### config.mk
export PLATFORM = asap7
export DESIGN_NAME = expr_lane_pipe_flat
export DESIGN_NICKNAME = d
export VERILOG_FILES = /design/src/rtl/expr_lane_pipe_if.sv /design/src/rtl/expr_lane_pipe.sv /design/src/flat_wrapper.sv
export SDC_FILE = /design/constraint.sdc
export NUM_CORES = 1
export LEC_CHECK = 0
export BUFFER_PORTS_ARGS = -buffer_cell BUFx2_ASAP7_75t_R
export CAP_MARGIN = 20
export CORE_ASPECT_RATIO = 0.7
export CORE_MARGIN = 1
export CORE_UTILIZATION = 34
export CORNER = TC
export DETAILED_ROUTE_END_ITERATION = 8
export PLACE_DENSITY = 0.51
export SLEW_MARGIN = 20
export SYNTH_ARGS = -nofsm -noshare
export SYNTH_HDL_FRONTEND = slang
export SYNTH_SLANG_ARGS = --single-unit
### constraint.sdc
# times in ps, capacitances in fF
create_clock -name clk -period 1720 [get_ports clk]
set_input_delay 344 -clock clk [delete_from_list [all_inputs] [get_ports clk]]
set_output_delay 344 -clock clk [all_outputs]
set_load 3 [all_outputs]
### src/rtl/expr_lane_pipe_if.sv
// ============================================================================
// Module   : expr_lane_pipe_if
// Brief    : Valid/ready operand and result bundle for expr_lane_pipe.
// Revision : 1.0 - initial release
// ============================================================================
`default_nettype none

interface expr_lane_pipe_if #(
    parameter int W     = 6,
    parameter int LANES = 4,
    parameter int CNT_W = 8
);
    logic                 in_valid;
    logic                 in_ready;
    logic [LANES*W-1:0]   a;
    logic [LANES*W-1:0]   b;
    logic [2:0]           op;
    logic                 sgn;
    logic                 out_valid;
    logic                 out_ready;
    logic [LANES*W-1:0]   y;
    logic [LANES-1:0]     ovf;
    logic [CNT_W-1:0]     ovf_count;

    modport master (
        output in_valid, a, b, op, sgn, out_ready,
        input  in_ready, out_valid, y, ovf, ovf_count
    );

    modport slave (
        input  in_valid, a, b, op, sgn, out_ready,
        output in_ready, out_valid, y, ovf, ovf_count
    );
endinterface

`default_nettype wire

### src/rtl/expr_lane_pipe.sv
// ============================================================================
// Module   : expr_lane_pipe
// Brief    : Multi-lane mixed-signedness expression evaluator behind a
//            valid/ready pipeline with a saturating overflow counter.
// Revision : 1.0 - initial release
// ============================================================================
`default_nettype none

module expr_lane_pipe #(
    parameter int W      = 6,
    parameter int LANES  = 4,
    parameter int STAGES = 2,
    parameter int CNT_W  = 8
) (
    input  logic             clk,
    input  logic             reset,
    expr_lane_pipe_if.slave  bus
);
    localparam int DW = LANES * W;

    // Returns {ovf, result} for one lane.
    function automatic logic [W:0] eval_lane(
        input logic [W-1:0] a,
        input logic [W-1:0] b,
        input logic [2:0]   op,
        input logic         sgn
    );
        logic [W:0]     ax, bx, sum, dif;
        logic [2*W-1:0] ea, eb, prod;
        logic [W-1:0]   res;
        logic           of;
        logic           lt;
        ax   = {sgn & a[W-1], a};
        bx   = {sgn & b[W-1], b};
        sum  = ax + bx;
        dif  = ax - bx;
        ea   = {{W{sgn & a[W-1]}}, a};
        eb   = {{W{sgn & b[W-1]}}, b};
        prod = ea * eb;
        lt   = sgn ? ($signed(a) < $signed(b)) : (a < b);
        res  = '0;
        of   = 1'b0;
        case (op)
            3'd0: begin
                res = sum[W-1:0];
                of  = sgn ? (sum[W] ^ sum[W-1]) : sum[W];
            end
            3'd1: begin
                res = dif[W-1:0];
                of  = sgn ? (dif[W] ^ dif[W-1]) : dif[W];
            end
            3'd2: begin
                res = prod[W-1:0];
                // Signed fit means the top W+1 product bits are all copies of the sign.
                of  = sgn ? !((&prod[2*W-1:W-1]) || !(|prod[2*W-1:W-1]))
                          : (|prod[2*W-1:W]);
            end
            3'd3: begin
                if ({1'b0, b} >= (W+1)'(W)) begin
                    res = sgn ? {W{a[W-1]}} : '0;
                end else if (sgn) begin
                    res = $signed(a) >>> b;
                end else begin
                    res = a >> b;
                end
            end
            3'd4: res = {{(W-1){1'b0}}, lt};
            3'd5: res = {{(W-1){1'b0}}, (|a) && (|b)};
            3'd6: res = {{(W-1){1'b0}}, ~^a};
            3'd7: res = (|a) ? b : ~b;
            default: res = '0;
        endcase
        return {of, res};
    endfunction

    logic [DW-1:0]     w_y;
    logic [LANES-1:0]  w_ovf;

    for (genvar l = 0; l < LANES; l++) begin : g_lane
        logic [W:0] w_res;
        always_comb w_res = eval_lane(bus.a[(LANES-1-l)*W +: W],
                                      bus.b[(LANES-1-l)*W +: W],
                                      bus.op, bus.sgn);
        assign w_y[(LANES-1-l)*W +: W] = w_res[W-1:0];
        assign w_ovf[LANES-1-l]        = w_res[W];
    end

    logic [STAGES-1:0] r_vld;
    logic [DW-1:0]     r_y   [STAGES];
    logic [LANES-1:0]  r_ovf [STAGES];
    logic [CNT_W-1:0]  r_cnt;
    logic [STAGES-1:0] w_load;

    // A stage may load when empty or when its occupant leaves this cycle.
    always_comb begin : p_load
        logic w_free;
        w_free = bus.out_ready;
        for (int i = STAGES - 1; i >= 0; i--) begin
            w_load[i] = !r_vld[i] || w_free;
            w_free    = w_load[i];
        end
    end

    always_ff @(posedge clk) begin
        if (reset) begin
            r_vld <= '0;
            r_cnt <= '0;
            for (int i = 0; i < STAGES; i++) begin
                r_y[i]   <= '0;
                r_ovf[i] <= '0;
            end
        end else begin
            if (w_load[0]) begin
                r_vld[0] <= bus.in_valid;
                r_y[0]   <= w_y;
                r_ovf[0] <= w_ovf;
            end
            for (int i = 1; i < STAGES; i++) begin
                if (w_load[i]) begin
                    r_vld[i] <= r_vld[i-1];
                    r_y[i]   <= r_y[i-1];
                    r_ovf[i] <= r_ovf[i-1];
                end
            end
            if (r_vld[STAGES-1] && bus.out_ready && (|r_ovf[STAGES-1]) && (r_cnt != '1)) begin
                r_cnt <= r_cnt + CNT_W'(1);
            end
        end
    end

    assign bus.in_ready  = w_load[0];
    assign bus.out_valid = r_vld[STAGES-1];
    assign bus.y         = r_y[STAGES-1];
    assign bus.ovf       = r_ovf[STAGES-1];
    assign bus.ovf_count = r_cnt;

endmodule

`default_nettype wire
### src/flat_wrapper.sv
// flat-port wrapper written by rule: the top's interface ports become plain ports
module expr_lane_pipe_flat 
#(
    parameter int W      = 6,
    parameter int LANES  = 4,
    parameter int STAGES = 2,
    parameter int CNT_W  = 8
)
  (clk, reset, bus_in_valid, bus_a, bus_b, bus_op, bus_sgn, bus_out_ready, bus_in_ready, bus_out_valid, bus_y, bus_ovf, bus_ovf_count);
  expr_lane_pipe_if #(.W(W), .LANES(LANES), .CNT_W(CNT_W)) bus_i ();
  input  logic clk;
  input  logic reset;
  input wire logic [$bits(bus_i.in_valid)-1:0] bus_in_valid;
  input wire logic [$bits(bus_i.a)-1:0] bus_a;
  input wire logic [$bits(bus_i.b)-1:0] bus_b;
  input wire logic [$bits(bus_i.op)-1:0] bus_op;
  input wire logic [$bits(bus_i.sgn)-1:0] bus_sgn;
  input wire logic [$bits(bus_i.out_ready)-1:0] bus_out_ready;
  output wire logic [$bits(bus_i.in_ready)-1:0] bus_in_ready;
  output wire logic [$bits(bus_i.out_valid)-1:0] bus_out_valid;
  output wire logic [$bits(bus_i.y)-1:0] bus_y;
  output wire logic [$bits(bus_i.ovf)-1:0] bus_ovf;
  output wire logic [$bits(bus_i.ovf_count)-1:0] bus_ovf_count;
  assign bus_i.in_valid = bus_in_valid;
  assign bus_i.a = bus_a;
  assign bus_i.b = bus_b;
  assign bus_i.op = bus_op;
  assign bus_i.sgn = bus_sgn;
  assign bus_i.out_ready = bus_out_ready;
  assign bus_in_ready = bus_i.in_ready;
  assign bus_out_valid = bus_i.out_valid;
  assign bus_y = bus_i.y;
  assign bus_ovf = bus_i.ovf;
  assign bus_ovf_count = bus_i.ovf_count;
  expr_lane_pipe #(.W(W), .LANES(LANES), .STAGES(STAGES), .CNT_W(CNT_W)) u_core (.clk(clk), .reset(reset), .bus(bus_i));
endmodule
### asap7_excerpts/config.mk
# Some lines of asap7/config.mk
# A value set with ?= is a default, which the design's own settings replace.
export DONT_USE_CELLS          = *x1p*_ASAP7* *xp*_ASAP7*
export DONT_USE_CELLS          += SDF* ICG*
export IO_PLACER_H             ?= M4
export IO_PLACER_V             ?= M5
export MIN_ROUTING_LAYER       ?= M2
export MIN_CLK_ROUTING_LAYER   ?= M4
export MAX_ROUTING_LAYER       ?= M7
### asap7_excerpts/tech.lef
# Some lines of asap7/lef/asap7_tech_1x_201209.lef
LAYER M1
  TYPE ROUTING ;
  DIRECTION VERTICAL ;
  PITCH 0.036 ;
  WIDTH 0.018 ;
END M1
LAYER M2
  TYPE ROUTING ;
  DIRECTION HORIZONTAL ;
  WIDTH 0.018 ;
  PITCH 0.045 0.036 ;
END M2
LAYER M3
  TYPE ROUTING ;
  DIRECTION VERTICAL ;
  PITCH 0.036 ;
  WIDTH 0.018 ;
END M3
LAYER M4
  TYPE ROUTING ;
  DIRECTION HORIZONTAL ;
  PITCH 0.048 ;
  WIDTH 0.024 ;
END M4
LAYER M5
  TYPE ROUTING ;
  DIRECTION VERTICAL ;
  PITCH 0.048 ;
  WIDTH 0.024 ;
END M5
LAYER M6
  TYPE ROUTING ;
  DIRECTION HORIZONTAL ;
  PITCH 0.064 ;
  WIDTH 0.032 ;
END M6
LAYER M7
  TYPE ROUTING ;
  DIRECTION VERTICAL ;
  PITCH 0.064 ;
  WIDTH 0.032 ;
  TYPE ROUTING ;
  DIRECTION VERTICAL ;
END M7
# Some lines of asap7/lef/asap7sc7p5t_28_R_1x_220121a.lef
SITE asap7sc7p5t
  CLASS CORE ;
  SIZE 0.054 BY 0.270 ;
END asap7sc7p5t
### asap7_excerpts/setRC.tcl
# Some lines of asap7/setRC.tcl
# kohm/um and fF/um, for estimates until the routed wires are extracted.
set_layer_rc -layer M2 -resistance 4.62311E-02 -capacitance 1.84542E-01
set_layer_rc -layer M3 -resistance 3.63251E-02 -capacitance 1.53955E-01
set_layer_rc -layer M4 -resistance 2.03083E-02 -capacitance 1.89434E-01
set_layer_rc -layer M5 -resistance 1.93005E-02 -capacitance 1.71593E-01
set_layer_rc -layer M6 -resistance 1.18619E-02 -capacitance 1.76146E-01
set_layer_rc -layer M7 -resistance 1.25311E-02 -capacitance 1.47030E-01
set_wire_rc -signal -resistance 3.23151E-02 -capacitance 1.73323E-01
set_wire_rc -clock -resistance 5.13971E-02 -capacitance 1.44549E-01
### asap7_excerpts/cells.lib
/* Excerpt of the cell library that the flow read, with its values unchanged. It holds, for a
   selection of cell families, the type with the most instances after synthesis (run 1). Some cells
   of the worst setup path after layout (run 1) are included. Delay tables are given for some arcs
   of that path, cut to the rows and columns near its slews and loads. Of an arc's conditions, only
   those that set its delay on the path are kept. Units and nominal conditions, the same in each
   file, are given once. Other cells, attributes and tables are omitted. */
/* asap7/lib/NLDM/asap7sc7p5t_AO_RVT_TT_nldm_211120.lib.gz */
library (asap7sc7p5t_AO_RVT_TT_nldm_211120) {
  delay_model : table_lookup;
  capacitive_load_unit (1,ff);
  leakage_power_unit : "1pW";
  time_unit : "1ps";
  voltage_unit : "1V";
  nom_temperature : 25;
  nom_voltage : 0.7;
  operating_conditions (PVT_0P7V_25C) {
    process : 1;
    temperature : 25;
    voltage : 0.7;
  }
  lu_table_template (delay_template_7x7_x1) {
    variable_1 : input_net_transition;
    variable_2 : total_output_net_capacitance;
  }
  cell (AO21x2_ASAP7_75t_R) {
    area : 0.10206;
    pin (Y) {
      direction : output;
      function : "(A1 * A2) + (B)";
      timing () {
        related_pin : "A1";
        timing_sense : positive_unate;
        timing_type : combinational;
        cell_fall (delay_template_7x7_x1) {
          index_1 ("5, 10, 20");
          index_2 ("1.44, 2.88");
          values ( \
            "24.2869, 27.7812", \
            "25.6917, 29.1681", \
            "28.9825, 32.4551" \
          );
        }
      }
    }
    pin (A1) {
      direction : input;
      capacitance : 0.556339;
      rise_capacitance : 0.556339;
      fall_capacitance : 0.548766;
    }
    pin (A2) {
      direction : input;
      capacitance : 0.5718;
      rise_capacitance : 0.5718;
      fall_capacitance : 0.571398;
    }
    pin (B) {
      direction : input;
      capacitance : 0.572446;
      rise_capacitance : 0.565206;
      fall_capacitance : 0.572446;
    }
  }
}
/* asap7/lib/NLDM/asap7sc7p5t_INVBUF_RVT_TT_nldm_220122.lib.gz */
library (asap7sc7p5t_INVBUF_RVT_TT_nldm_211120) {
  lu_table_template (delay_template_7x7_x1) {
    variable_1 : input_net_transition;
    variable_2 : total_output_net_capacitance;
  }
  cell (BUFx2_ASAP7_75t_R) {
    area : 0.0729;
    pin (Y) {
      direction : output;
      function : "A";
      timing () {
        related_pin : "A";
        timing_sense : positive_unate;
        timing_type : combinational;
        cell_fall (delay_template_7x7_x1) {
          index_1 ("5, 10, 20");
          index_2 ("11.52, 23.04, 46.08");
          values ( \
            "36.4587, 55.2937, 92.8053", \
            "38.1668, 57.0363, 94.5265", \
            "41.7962, 60.6564, 98.2173" \
          );
        }
      }
    }
    pin (A) {
      direction : input;
      capacitance : 0.534279;
      rise_capacitance : 0.534279;
      fall_capacitance : 0.53423;
    }
  }
  cell (INVx1_ASAP7_75t_R) {
    area : 0.04374;
    leakage_power () {
      value : 51.1588;
    }
    pin (Y) {
      direction : output;
      function : "!A";
      timing () {
        related_pin : "A";
        timing_sense : negative_unate;
        timing_type : combinational;
        cell_rise (delay_template_7x7_x1) {
          index_1 ("20, 40");
          index_2 ("1.44, 2.88, 5.76");
          values ( \
            "15.2686, 21.1646, 32.4575", \
            "20.6986, 28.2361, 39.9619" \
          );
        }
      }
    }
    pin (A) {
      direction : input;
      capacitance : 0.619928;
      rise_capacitance : 0.619928;
      fall_capacitance : 0.619647;
    }
  }
}
/* asap7/lib/NLDM/asap7sc7p5t_SIMPLE_RVT_TT_nldm_211120.lib.gz */
library (asap7sc7p5t_SIMPLE_RVT_TT_nldm_211120) {
  lu_table_template (delay_template_7x7_x1) {
    variable_1 : input_net_transition;
    variable_2 : total_output_net_capacitance;
  }
  cell (AND2x2_ASAP7_75t_R) {
    area : 0.08748;
    leakage_power () {
      value : 149.786;
    }
    pin (Y) {
      direction : output;
      function : "(A * B)";
      timing () {
        related_pin : "B";
        timing_sense : positive_unate;
        timing_type : combinational;
        cell_fall (delay_template_7x7_x1) {
          index_1 ("5, 10");
          index_2 ("1.44, 2.88, 5.76");
          values ( \
            "19.0076, 22.1021, 27.4", \
            "20.6979, 23.8095, 29.1045" \
          );
        }
      }
    }
    pin (A) {
      direction : input;
      capacitance : 0.483326;
      rise_capacitance : 0.483326;
      fall_capacitance : 0.470103;
    }
    pin (B) {
      direction : input;
      capacitance : 0.526322;
      rise_capacitance : 0.526025;
      fall_capacitance : 0.526322;
    }
  }
  cell (FAx1_ASAP7_75t_R) {
    area : 0.20412;
    leakage_power () {
      value : 212.189;
    }
    pin (CON) {
      direction : output;
      function : "(!A * !B) + (!A * !CI) + (!B * !CI)";
    }
    pin (SN) {
      direction : output;
      function : "(A * B * !CI) + (A * !B * CI) + (!A * B * CI) + (!A * !B * !CI)";
    }
    pin (A) {
      direction : input;
      capacitance : 1.82696;
      rise_capacitance : 1.82329;
      fall_capacitance : 1.82696;
    }
    pin (B) {
      direction : input;
      capacitance : 1.99671;
      rise_capacitance : 1.99586;
      fall_capacitance : 1.99671;
    }
    pin (CI) {
      direction : input;
      capacitance : 1.49446;
      rise_capacitance : 1.4923;
      fall_capacitance : 1.49446;
    }
  }
  cell (MAJx2_ASAP7_75t_R) {
    area : 0.13122;
    pin (Y) {
      direction : output;
      function : "(A * B) + (A * C) + (B * C)";
      timing () {
        related_pin : "C";
        timing_sense : positive_unate;
        timing_type : combinational;
        when : "(!A * B)";
        cell_fall (delay_template_7x7_x1) {
          index_1 ("10, 20, 40, 80, 160");
          index_2 ("1.44, 2.88");
          values ( \
            "28.7274, 32.2831", \
            "31.6061, 35.1627", \
            "36.8218, 40.3671", \
            "44.6411, 48.3506", \
            "55.4399, 59.5234" \
          );
        }
      }
    }
    pin (A) {
      direction : input;
      capacitance : 0.597618;
      rise_capacitance : 0.597254;
      fall_capacitance : 0.597618;
    }
    pin (B) {
      direction : input;
      capacitance : 1.12771;
      rise_capacitance : 1.11877;
      fall_capacitance : 1.12771;
    }
    pin (C) {
      direction : input;
      capacitance : 0.95901;
      rise_capacitance : 0.95901;
      fall_capacitance : 0.958178;
    }
  }
  cell (NAND2x1_ASAP7_75t_R) {
    area : 0.08748;
    leakage_power () {
      value : 91.2355;
    }
    pin (Y) {
      direction : output;
      function : "(!A) + (!B)";
    }
    pin (A) {
      direction : input;
      capacitance : 0.990183;
      rise_capacitance : 0.990183;
      fall_capacitance : 0.953971;
    }
    pin (B) {
      direction : input;
      capacitance : 0.990331;
      rise_capacitance : 0.988843;
      fall_capacitance : 0.990331;
    }
  }
  cell (XNOR2x2_ASAP7_75t_R) {
    area : 0.16038;
    leakage_power () {
      value : 236.537;
    }
    pin (Y) {
      direction : output;
      function : "(A * B) + (!A * !B)";
      timing () {
        related_pin : "A";
        timing_sense : positive_unate;
        timing_type : combinational;
        when : "B";
        cell_fall (delay_template_7x7_x1) {
          index_1 ("10, 20");
          index_2 ("1.44, 2.88");
          values ( \
            "28.2114, 31.8405", \
            "30.7335, 34.3961" \
          );
        }
      }
    }
    pin (A) {
      direction : input;
      capacitance : 0.972655;
      rise_capacitance : 0.968393;
      fall_capacitance : 0.972655;
    }
    pin (B) {
      direction : input;
      capacitance : 0.940348;
      rise_capacitance : 0.940348;
      fall_capacitance : 0.83577;
    }
  }
}
; Use of the excerpt's cells after synthesis (run 1)
[synth_cells_by_type]
columns = lib_cell, count, area_um2
row1 = INVx1, 251, 10.979
row2 = XNOR2x2, 197, 31.595
row3 = AND2x2, 158, 13.822
row4 = NAND2x1, 139, 12.160
row5 = FAx1, 130, 26.536
row6 = BUFx2, 126, 9.185
row7 = MAJx2, 65, 8.529
row8 = AO21x2, 1, 0.102
row9 = other types (39), 626, 84.156
row10 = total, 1693, 197.063

; Slew, load and delay along the final worst setup path (run 1)
; Loads are pin plus wire capacitance. Wire resistance can move a delay away from a plain table lookup.
[layout_launch]
path_kind = input-to-reg
port_arrival_ps = 344.0
[layout_path_arcs]
columns = lib_cell, pins, edges, input_wire_delay_ps, input_transition_ps, output_load_fF, cell_delay_ps
row1 = BUFx2, A->Y, fall->fall, 0.0, 0.1, 31.27, 57.0
row2 = BUFx6f, A->Y, fall->fall, 18.3, 134.5, 43.57, 62.8
row3 = NAND2x1, A->Y, fall->rise, 15.6, 78.9, 2.11, 38.8
row4 = XNOR2x2, B->Y, rise->fall, 0.2, 41.1, 0.54, 40.1
row5 = AND2x2, B->Y, fall->fall, 0.0, 9.6, 0.87, 19.3
row6 = XNOR2x2, B->Y, fall->fall, 0.1, 9.5, 2.03, 28.7
row7 = FAx1, B->CON, fall->rise, 0.0, 14.2, 0.67, 22.9
row8 = FAx1, CON->SN, rise->fall, 0.0, 42.9, 0.68, 18.4
row9 = INVx1, A->Y, fall->rise, 0.0, 32.5, 2.17, 22.1
row10 = FAx1, B->SN, rise->fall, 0.2, 27.3, 0.85, 45.7
row11 = INVx1, A->Y, fall->rise, 0.1, 30.3, 1.54, 18.5
row12 = FAx1, CI->SN, rise->fall, 0.1, 21.4, 3.25, 88.9
row13 = MAJx2, C->Y, fall->fall, 0.3, 98.2, 1.14, 46.3
row14 = MAJx2, C->Y, fall->fall, 0.1, 12.5, 2.12, 31.1
row15 = MAJx2, C->Y, fall->fall, 0.2, 16.7, 1.08, 29.7
row16 = MAJx2, C->Y, fall->fall, 0.1, 13.1, 1.04, 28.6
row17 = XNOR2x2, A->Y, fall->fall, 0.1, 12.0, 1.33, 28.4
row18 = OR4x1, A->Y, fall->fall, 0.1, 11.5, 0.61, 32.3
row19 = OR4x1, A->Y, fall->fall, 0.0, 13.0, 0.57, 32.4
row20 = AO21x2, A1->Y, fall->fall, 0.0, 12.7, 0.66, 24.7
[layout_path_end]
arrival_ps = 1096.4
required_ps = 1771.7
setup_slack_ps = 675.3

==> metrics.md, run 1 <==
| Metric | Value |
|---|---|
| CTS tree | `built` |
| Yosys Warn Count | `1` |
| Final Hold Fails | `0` |
| Die Wd | `between 30 and 40 µm` |
| Area delta synth->final | `2.66%` |
| Final cell count without fillers | `between 1500 and 2000` |
| Initial Util | `0.343` |
| M3 routed WL | `2020 µm` |
| Relative slew slack | `0.407` |
| Iter 0 DRT Violations | `400` |
| Via count | `14272` |
| Hold buffer count at cts | `0` |
| Final period utilization | `0.607` |
| Commonest non-fill, non-tap cell in the layout | `INVx1` |
| Dpl cell area | `199 µm²` |
| Share of layout cells above drive strength 1 | `0.444` |
| Max Cap Violations | `0` |
| Synth unique cells | `47` |
| Clk Latency, worst-skew pair | `between 50 and 60 ps` |
| Post-CTS setup buffers | `0` |
| Grt M4 use | `0.0171` |
| Num CTS Buffers | `9` |
| CTS sink count | `66` |
| Final slew viol count | `0` |
| GRT Util Overall | `0.0850` |
| RSZ-0062 raised after global routing | `false` |
| Core ar. | `574 µm²` |
| Port buffer count | `just over 90` |
| CP max FO | `49` |
| Syn Std Cell Area | `197 µm²` |
| Routed vias/inst | `7.71` |
| FF-to-FF setup slack | `1264 ps` |
| Vias in the first global route | `~13000` |
| Root buffer cell | `BUFx8` |
| I/O pins | `94` |
| LEAKAGE | `0.155 µW` |
| Drt pass-1 iters | `4` |
| Mapped Cells | `1693` |
| Resized cells post-CTS | `0` |
| Post-synthesis net count | `1879` |
| Post-route M2 wirelength | `between 2000 and 2500 µm` |
| Number of cells on the worst hold path | `1` |
| Post-Syn Area per Cell | `approximately 0.12 µm²` |
| Die H | `22.1 µm` |
| Wire length on M4 | `452 µm` |
| Clock slew at reported path FFs | `16 ps` |
| Async set or reset register ratio after synthesis | `0` |
| Worst-case clock skew | `~6.5 ps` |
| Top cell type's share of synthesized area | `0.160` |
| Avg WL per Cell | `approximately 2.6 µm` |
| Final wirelength | `approximately 4800 µm` |
| Critical path startpoint category | `primary input` |
| First-pass GRT wire length | `7310 µm` |
| Reg-to-reg endpoint | `u_core.r_ovf[0][3]$_SDFFCE_PN0P_` |
| Final min period | `1045 ps` |
| Placed Cells | `1834` |
| Crit path kind | `primary input to flip-flop` |
| Synth Flop Type | `DFFHQNx1` |
| Longest Clk Path Bufs | `2` |
| Detailed placement HPWL | `about 3700 µm` |
| H-tree depth | `3` |
| Final TNS setup | `0 ps` |
| Status | `completed` |
| WP data arrival | `1096 ps` |
| R2R depth | `8` |
| Row cnt | `74` |
| Final setup viols | `0` |
| Commonest non-fill, non-tap cells in the layout | `INVx1, XNOR2x2, AND2x2` |
| Grt M3 use | `0.144` |
| Seq/Total Area, Yosys | `0.0977` |
| Slew @ Worst Pin | `~190 ps` |
| GR Util M2 | `0.244` |
| GRT busiest layer | `M2` |
| Layout Nets | `between 1500 and 2000` |
| Antenna-violating nets left | `0` |
| Peak supply drop | `0.576 mV` |
| PwrDens | `1790 nW/µm²` |
| R2r startpoint | `u_core.r_vld[1]$_SDFFE_PP0P_` |
| Hold EP | `u_core.r_vld[1]$_SDFFE_PP0P_` |
| Worst Hold Class | `flip-flop to flip-flop` |
| N_diodes | `0` |
| Post-route cell area | `202 µm²` |
| WP data required | `1772 ps` |
| Fmax | `957 MHz` |
| Synth area leader | `XNOR2x2` |
| Layout fillers | `around 2800` |
| Synth top area cells | `XNOR2x2, FAx1, DFFHQNx1` |
| Worst-case hold slack | `53.2 ps` |
| Die area | `681 µm²` |
| Largest net degree at the start of global routing | `59` |
| HP Start | `u_core.r_vld[0]$_SDFFE_PP0P_` |
| Drt drc | `0` |
| CP endpoint kind | `flip-flop` |
| Post-route total power | `362 µW` |
| Seq cells post-synth | `66` |
| Remaining Overflow, GRT | `0` |
| GPL Wtd Cong | `0.577` |
how the worst max path moves through the flow:
stage,startpoint,end,cells after the start,slack [ps]
floorplan,bus_sgn,u_core.r_ovf[0][3]$_SDFFCE_PN0P_,23,668
global placement,bus_sgn,u_core.r_ovf[0][2]$_SDFFCE_PN0P_,19,633
detailed placement,bus_sgn,u_core.r_ovf[0][2]$_SDFFCE_PN0P_,19,631
CTS,bus_sgn,u_core.r_ovf[0][2]$_SDFFCE_PN0P_,19,691
global route,bus_sgn,u_core.r_ovf[0][2]$_SDFFCE_PN0P_,19,643
finish,bus_sgn,u_core.r_ovf[0][2]$_SDFFCE_PN0P_,19,675
metal layers:
| metal | vias up | part of all wire |
|---|---|---|
| M4 | 54 | 0.094 |
| M7 | - | 0 |
| M6 | 0 | 0 |
| M2 | 8324 | 0.47 |
| M5 | 0 | 0.017 |
| M1 | 5082 | - |
| M3 | 812 | 0.42 |
cell type report:
| class | count | area, µm² | area share |
|---|---|---|---|
| clock buffers | 13 | 2.96 | 0.0146 |
| clock inverters | 3 | 0.248 | 0.00123 |
| inverters | 254 | 11.2 | 0.0551 |
| multi-input cells | 1231 | 156 | 0.770 |
| flip-flops and latches | 66 | 19.2 | 0.0951 |
| well taps | 186 | 5.42 | 0.0268 |
| repair buffers | 99 | 7.48 | 0.0370 |
synthesized netlist by cell type (2+ instances only):
master    number
INVx2          3
AO222x2        7
OA211x2       70
AND2x2       158
BUFx2        126
AND4x1         7
AND4x2         2
OA21x2        27
XOR2x1         3
NOR2x1        48
OR5x1          3
NAND3x1        3
XNOR2x2      197
AOI211x1      10
AOI21x1       11
AO221x1       10
AOI22x1        5
OR4x1         14
OAI22x1       24
OR2x2         24
NAND2x1      139
DFFHQNx1      66
MAJx2         65
BUFx6f         3
AO22x1         3
OA222x2       13
AO32x1        21
AO21x1        63
OAI21x1        9
XOR2x2        48
BUFx3         11
INVx1        251
OR3x1         37
AND3x1        48
XNOR2x1       15
AOI221x1       4
AND2x4         6
FAx1         130
logic make-up after synthesis:
logic type               Yosys count  share of synthesized area
flip-flops                        66                     0.0977
adder cells (fa/ha/maj)          195                      0.178
AND/OR/NAND/NOR                  492                      0.224
buffers and inverters            396                      0.112
XOR/XNOR                         263                      0.215
AO/OA/AOI/OAI                    281                      0.173
registers in the layout (all words and copies together), names as in the netlist:
| register | flops |
|---|---|
| u_core.r_y | 48 |
| u_core.bus.ovf_count | 8 |
| u_core.r_ovf | 8 |
| u_core.r_vld | 2 |
critical path, stage by stage:
cell and delay [ps]:
BUFx2 57, BUFx6f 63, NAND2x1 39, XNOR2x2 40
AND2x2 19, XNOR2x2 29, FAx1 41, INVx1 22
FAx1 46, INVx1 18, FAx1 89, MAJx2 46
MAJx2 31, MAJx2 30, MAJx2 29, XNOR2x2 28
OR4x1 32, OR4x1 32, AO21x2 25
report_power, final:
part	internal [µW]	leakage [µW]	switching (µW)
registers	50.3	0.0147	2.08
logic	127	0.136	126
clock network	36.5	0.00465	19.9
through the flow:
stage                      util  worst slack (ps)
after floorplan               -               668
after global placement    0.346               633
after detailed placement  0.346               631
after CTS                 0.352               691
after global routing      0.352               643
final                     0.352               675
(Power assumes the default switching activity.)
==> inputs of run 2 (changes only) <==
- clock period: 1720 -> 970 ps (I/O delays scaled with it)
==> metrics.md, run 2 (synthesized netlist as in run 1, its figures left out) <==
| Metric | Value |
|---|---|
| Status | `completed (unchanged)` |
| Remaining Overflow, GRT | `0 (unchanged)` |
| WP data required | `1018 ps (was 1772 ps)` |
| Crit path kind | `primary input to flip-flop (unchanged)` |
| Share of layout cells above drive strength 1 | `0.449 (was 0.444)` |
| GPL Wtd Cong | `0.586 (was 0.577)` |
| Hold buffer count at cts | `0 (unchanged)` |
| Die Wd | `30.8 µm (unchanged)` |
| Initial Util | `0.343 (unchanged)` |
| Commonest non-fill, non-tap cells in the layout | `INVx1, XNOR2x2, AND2x2 (unchanged)` |
| Avg WL per Cell | `2.55 µm (was 2.60 µm)` |
| Via count | `14164 (was 14272)` |
| R2r startpoint | `u_core.r_vld[1]$_SDFFE_PP0P_ (unchanged)` |
| Worst-case clock skew | `3.22 ps (was 6.53 ps)` |
| Longest Clk Path Bufs | `2 (unchanged)` |
| Most used cell, CP | `MAJx2 (unchanged)` |
| Final period utilization | `0.844` |
| Drt drc | `0 (unchanged)` |
| Final wirelength | `4760 µm (was 4820 µm)` |
| Post-route M2 wirelength | `2260 µm (unchanged)` |
| Post-route total power | `626 µW (was 362 µW)` |
| Iter 0 DRT Violations | `310 (was 400)` |
| PwrDens | `3080 nW/µm² (was 1790 nW/µm²)` |
| Antenna-violating nets left | `0 (unchanged)` |
| Final TNS setup | `0 ps (unchanged)` |
| Clk Latency, worst-skew pair | `54 ps (was 57 ps)` |
| Critical Path Stages | `19 (unchanged)` |
| Final setup viols | `0 (unchanged)` |
| Final slew viol count | `0 (unchanged)` |
| Placed Cells | `1847 (was 1834)` |
| CP max FO | `17 (was 49)` |
| Slowest CP cell | `FAx1 (unchanged)` |
| Fmax | `1220 MHz` |
| Core ar. | `574 µm² (unchanged)` |
| Relative slew slack | `0.495 (was 0.407)` |
| Commonest non-fill, non-tap cell in the layout | `INVx1 (unchanged)` |
| First-pass GRT wire length | `7220 µm (was 7310 µm)` |
| WP data arrival | `867 ps (was 1096 ps)` |
| CTS tree | `built (unchanged)` |
| Number of cells on the worst hold path | `1 (unchanged)` |
| Top reg by flops | `u_core.r_y (unchanged)` |
| Row cnt | `74 (unchanged)` |
| Final core occ | `0.354 (was 0.352)` |
| Final cell count without fillers | `1867 (was 1852)` |
| M3 routed WL | `2000 µm (was 2020 µm)` |
| Crit. Startpoint | `bus_sgn (unchanged)` |
| Layout Nets | `1862 (was 1847)` |
| Post-CTS setup buffers | `0 (unchanged)` |
| HP Start | `u_core.r_y[0][8]$_SDFFCE_PN0P_ (was u_core.r_vld[0]$_SDFFE_PP0P_)` |
| Wire length on M4 | `414 µm (was 452 µm)` |
| Area delta synth->final | `3.16% (was 2.66%)` |
| Resized cells post-CTS | `0 (unchanged)` |
| CP endpoint kind | `flip-flop (unchanged)` |
| GRT Util Overall | `0.0837 (was 0.0850)` |
| Peak supply drop | `0.926 mV (was 0.576 mV)` |
| R2R depth | `8 (unchanged)` |
| Drt pass-1 iters | `4 (unchanged)` |
| Port buffer count | `93 (unchanged)` |
| RSZ-0062 raised after global routing | `false (unchanged)` |
| Vias in the first global route | `12692 (was 12753)` |
| Die area | `681 µm² (unchanged)` |
| Root buffer cell | `BUFx8 (unchanged)` |
| Final worst setup slack | `151 ps (was 675 ps)` |
| Crit-path cells | `BUFx2, BUFx6f, NAND2x1, XNOR2x2, AND2x2, XNOR2x2, FAx1, INVx1, FAx1, INVx1, FAx1, MAJx2, MAJx2, MAJx2, MAJx2, XNOR2x2, OR4x1, OR4x1, AO21x2 (unchanged)` |
| Critical Path Max Stage Delay | `92 ps (was 89 ps)` |
| LEAKAGE | `0.156 µW (was 0.155 µW)` |
| Critical path startpoint category | `primary input (unchanged)` |
| I/O pins | `94 (unchanged)` |
| Final Hold Fails | `0 (unchanged)` |
| Max reg flops | `48 (unchanged)` |
| Die H | `22.1 µm (unchanged)` |
| Final min period | `819 ps` |
| Max Cap Violations | `0 (unchanged)` |
| Layout fillers | `2882 (was 2836)` |
| Top Family by Delay on Critical Path | `adder cells (unchanged)` |
| N_diodes | `0 (unchanged)` |
| Buf/Inv on CP | `4 (unchanged)` |
| H-tree depth | `3 (unchanged)` |
| Clock slew at reported path FFs | `15 ps (was 16 ps)` |
| Routed vias/inst | `7.59 (was 7.71)` |
| Slew @ Worst Pin | `162 ps (was 190 ps)` |
| Worst Hold Class | `flip-flop to flip-flop (unchanged)` |
| CTS sink count | `66 (unchanged)` |
| Num CTS Buffers | `9 (unchanged)` |
| Largest net degree at the start of global routing | `59 (unchanged)` |
| Detailed placement HPWL | `3770 µm (was 3660 µm)` |
| Pre-CTS setup slack | `95.8 ps (was 631 ps)` |
-- run 2: changes by cell type in the layout (fill, tap and decap cells not counted) --
cell,change
INVx5,+1
BUFx16f,+1
BUFx24,-2
INVx3,+1
BUFx12,+1
BUFx3,+13
-- run 2: layout make-up --
cell class	count	area, µm²	area share
inverter	254	11.2	0.0549
clock buffer	11	2.08	0.0103
clock inverter	5	0.423	0.00208
sequential	66	19.2	0.0947
timing repair buffer	114	9.17	0.0451
tap	186	5.42	0.0267
multi-input combinational	1231	156	0.766
-- run 2: power by group --
part / internal (µW) / switching, µW / leakage [µW]
logic: 228 / 226 / 0.138
registers: 89.4 / 3.63 / 0.0147
clock network: 45.2 / 33.5 / 0.00342
-- run 2: metrics by stage --
stage / area (µm²) / hold slack [ps]
detailed placement: 200 / 54.3
global placement: 200 / 54.0
CTS: 202 / 54.4
floorplan: 197 / 52.1
finish: 203 / 54.3
global route: 203 / 55.8
-- run 2: path summary, 6_finish.rpt --
check / endpoint / slack, ps
max: u_core.r_ovf[0][2]$_SDFFCE_PN0P_ / 151
min: u_core.r_y[0][8]$_SDFFCE_PN0P_ / 54
max reg2reg: u_core.r_ovf[0][3]$_SDFFCE_PN0P_ / 576
min reg2reg: u_core.r_y[0][8]$_SDFFCE_PN0P_ / 54
-- run 2: routing by layer --
metal | part of all wire | track usage | vias up
M1 | - | - | 5106
M2 | 0.48 | 0.238 | 8240
M3 | 0.42 | 0.143 | 749
M4 | 0.087 | 0.0191 | 69
M5 | 0.018 | 0.0104 | 0
M6 | 0 | 0 | 0
M7 | 0 | 0 | -
==> inputs of run 3 (changes only) <==
- clock period: 970 -> 850 ps (I/O delays scaled with it)
==> metrics.md, run 3 (synthesized netlist as in run 1, its figures left out) <==
| Metric | Value |
|---|---|
| Max Cap Violations | `0 (unchanged)` |
| Die Wd | `30.8 µm (unchanged)` |
| Detailed placement HPWL | `3910 µm (was 3770 µm)` |
| Final slew viol count | `0 (unchanged)` |
| Iter 0 DRT Violations | `452 (was 310)` |
| Final period utilization | `0.917` |
| Initial Util | `0.343 (unchanged)` |
| Crit path kind | `primary input to flip-flop (unchanged)` |
| GPL Wtd Cong | `0.587 (was 0.586)` |
| Drt pass-1 iters | `4 (unchanged)` |
| Clock slew at reported path FFs | `16 ps (was 15 ps)` |
| FF-to-FF setup slack | `405 ps (was 576 ps)` |
| Area delta synth->final | `5.10% (was 3.16%)` |
| Share of layout cells above drive strength 1 | `0.462 (was 0.449)` |
| Vias in the first global route | `13243 (was 12692)` |
| Max reg flops | `48 (unchanged)` |
| Layout Nets | `1904 (was 1862)` |
| Worst-case clock skew | `2.87 ps (was 3.22 ps)` |
| I/O pins | `94 (unchanged)` |
| Number of cells on the worst hold path | `1 (unchanged)` |
| Final wirelength | `4870 µm (was 4760 µm)` |
| HP Start | `u_core.r_y[0][2]$_SDFFCE_PN0P_ (was u_core.r_y[0][8]$_SDFFCE_PN0P_)` |
| CTS sink count | `66 (unchanged)` |
| Top reg by flops | `u_core.r_y (unchanged)` |
| Num CTS Buffers | `9 (unchanged)` |
| Resized cells post-CTS | `0 (unchanged)` |
| First-pass GRT wire length | `7490 µm (was 7220 µm)` |
| Avg WL per Cell | `2.55 µm (about the same)` |
| Final cell count without fillers | `1908 (was 1867)` |
| Slew @ Worst Pin | `198 ps (was 162 ps)` |
| Longest Clk Path Bufs | `2 (unchanged)` |
| Final core occ | `0.361 (was 0.354)` |
| Relative slew slack | `0.380 (was 0.495)` |
| GRT Util Overall | `0.0866 (was 0.0837)` |
| Routed vias/inst | `7.60 (was 7.59)` |
| LEAKAGE | `0.161 µW (was 0.156 µW)` |
| Critical path startpoint category | `primary input (unchanged)` |
| Via count | `14504 (was 14164)` |
| Core ar. | `574 µm² (unchanged)` |
| CP endpoint kind | `flip-flop (unchanged)` |
| Commonest non-fill, non-tap cells in the layout | `INVx1, XNOR2x2, AND2x2 (unchanged)` |
| WP data arrival | `828 ps (was 867 ps)` |
| Status | `completed (unchanged)` |
| Die H | `22.1 µm (unchanged)` |
| Post-CTS setup buffers | `0 (unchanged)` |
| Reg-to-reg endpoint | `u_core.r_ovf[0][0]$_SDFFCE_PN0P_ (was u_core.r_ovf[0][3]$_SDFFCE_PN0P_)` |
| Final min period | `780 ps` |
| N_diodes | `0 (unchanged)` |
| Die area | `681 µm² (unchanged)` |
| Row cnt | `74 (unchanged)` |
| Root buffer cell | `BUFx8 (unchanged)` |
| PwrDens | `3580 nW/µm² (was 3080 nW/µm²)` |
| Placed Cells | `1893 (was 1847)` |
| Antenna-violating nets left | `0 (unchanged)` |
| H-tree depth | `3 (unchanged)` |
| Port buffer count | `93 (unchanged)` |
| Hold buffer count at cts | `0 (unchanged)` |
| Final TNS setup | `0 ps (unchanged)` |
| Post-route total power | `741 µW (was 626 µW)` |
| Worst Hold Class | `flip-flop to flip-flop (unchanged)` |
| WP data required | `899 ps (was 1018 ps)` |
| Clk Latency, worst-skew pair | `54 ps (about the same)` |
| Remaining Overflow, GRT | `0 (unchanged)` |
| CTS tree | `built (unchanged)` |
| Final setup viols | `0 (unchanged)` |
| CP max FO | `15 (was 17)` |
| Commonest non-fill, non-tap cell in the layout | `INVx1 (unchanged)` |
| Final Hold Fails | `0 (unchanged)` |
| Largest net degree at the start of global routing | `59 (unchanged)` |
| RSZ-0062 raised after global routing | `false (unchanged)` |
| Fmax | `~1300 MHz` |
| Hold EP | `u_core.r_y[0][2]$_SDFFCE_PN0P_ (was u_core.r_y[0][8]$_SDFFCE_PN0P_)` |
| R2R depth | `7 (was 8)` |
| Drt drc | `0 (unchanged)` |
| Peak supply drop | `1.29 mV (was 0.926 mV)` |
| R2r startpoint | `u_core.r_vld[1]$_SDFFE_PP0P_ (unchanged)` |
[run 3: changes by cell type in the layout (fill, tap and decap cells not counted), sizes merged]
cell	before	now
BUF	125	170
INV	259	255
[run 3: layout make-up]
class / count / area [µm²]
sequential: 66 / 19.2
clock buffer: 14 / 2.97
tap: 186 / 5.42
multi-input combinational: 1231 / 156
clock inverter: 1 / 0.0729
fill: 2905 / 367
timing repair buffer: 156 / 12.5
inverter: 254 / 11.2
[run 3: worst max-delay path by stage]
stage | start | slack, ps | endpoint
final | bus_sgn | 70 | u_core.r_ovf[0][2]$_SDFFCE_PN0P_
after global routing | bus_sgn | 45 | u_core.r_ovf[0][2]$_SDFFCE_PN0P_
after CTS | bus_sgn | 73 | u_core.r_ovf[0][2]$_SDFFCE_PN0P_
after detailed placement | bus_sgn | 16 | u_core.r_ovf[0][2]$_SDFFCE_PN0P_
after global placement | bus_sgn | 25 | u_core.r_ovf[0][2]$_SDFFCE_PN0P_
after floorplan | bus_sgn | 1 | u_core.r_ovf[0][3]$_SDFFCE_PN0P_
[run 3: where the power goes]
group,internal (µW),leakage [µW],total [µW],switching (µW)
logic,267,0.141,527,259
clock network,71.7,0.00441,108,36.0
registers,102,0.0147,106,4.21
[run 3: metal layers]
metal / up-vias / wire length [µm] / global-route usage
M7: - / 0 / 0
M6: 0 / 0 / 0
M5: 0 / 80 / 0.0100
M4: 81 / 454 / 0.0198
M3: 791 / 2040 / 0.148
M2: 8438 / 2300 / 0.246
M1: 5194 / - / -
[run 3: worst max-delay path, cell delays in order]
cell	delay [ps]
BUFx2	26
BUFx6f	32
NAND2x1	26
XNOR2x2	38
AND2x2	19
XNOR2x2	29
FAx1	43
INVx1	22
FAx1	45
INVx1	18
FAx1	92
MAJx2	47
MAJx2	31
MAJx2	30
MAJx2	28
XNOR2x2	29
OR4x1	32
OR4x1	34
AO21x2	25
[run 3: stage by stage]
| step | hold slack, ps | setup slack [ps] | cell area, µm² |
|---|---|---|---|
| 6_report | 54.2 | 70.4 | 207 |
| 5_1_grt | 55.3 | 45.0 | 207 |
| 4_1_cts | 53.9 | 72.8 | 207 |
| 3_5_place_dp | 54.3 | 16.5 | 204 |
| 3_3_place_gp | 54.3 | 24.9 | 204 |
| 2_1_floorplan | 52.1 | 1.15 | 197 |
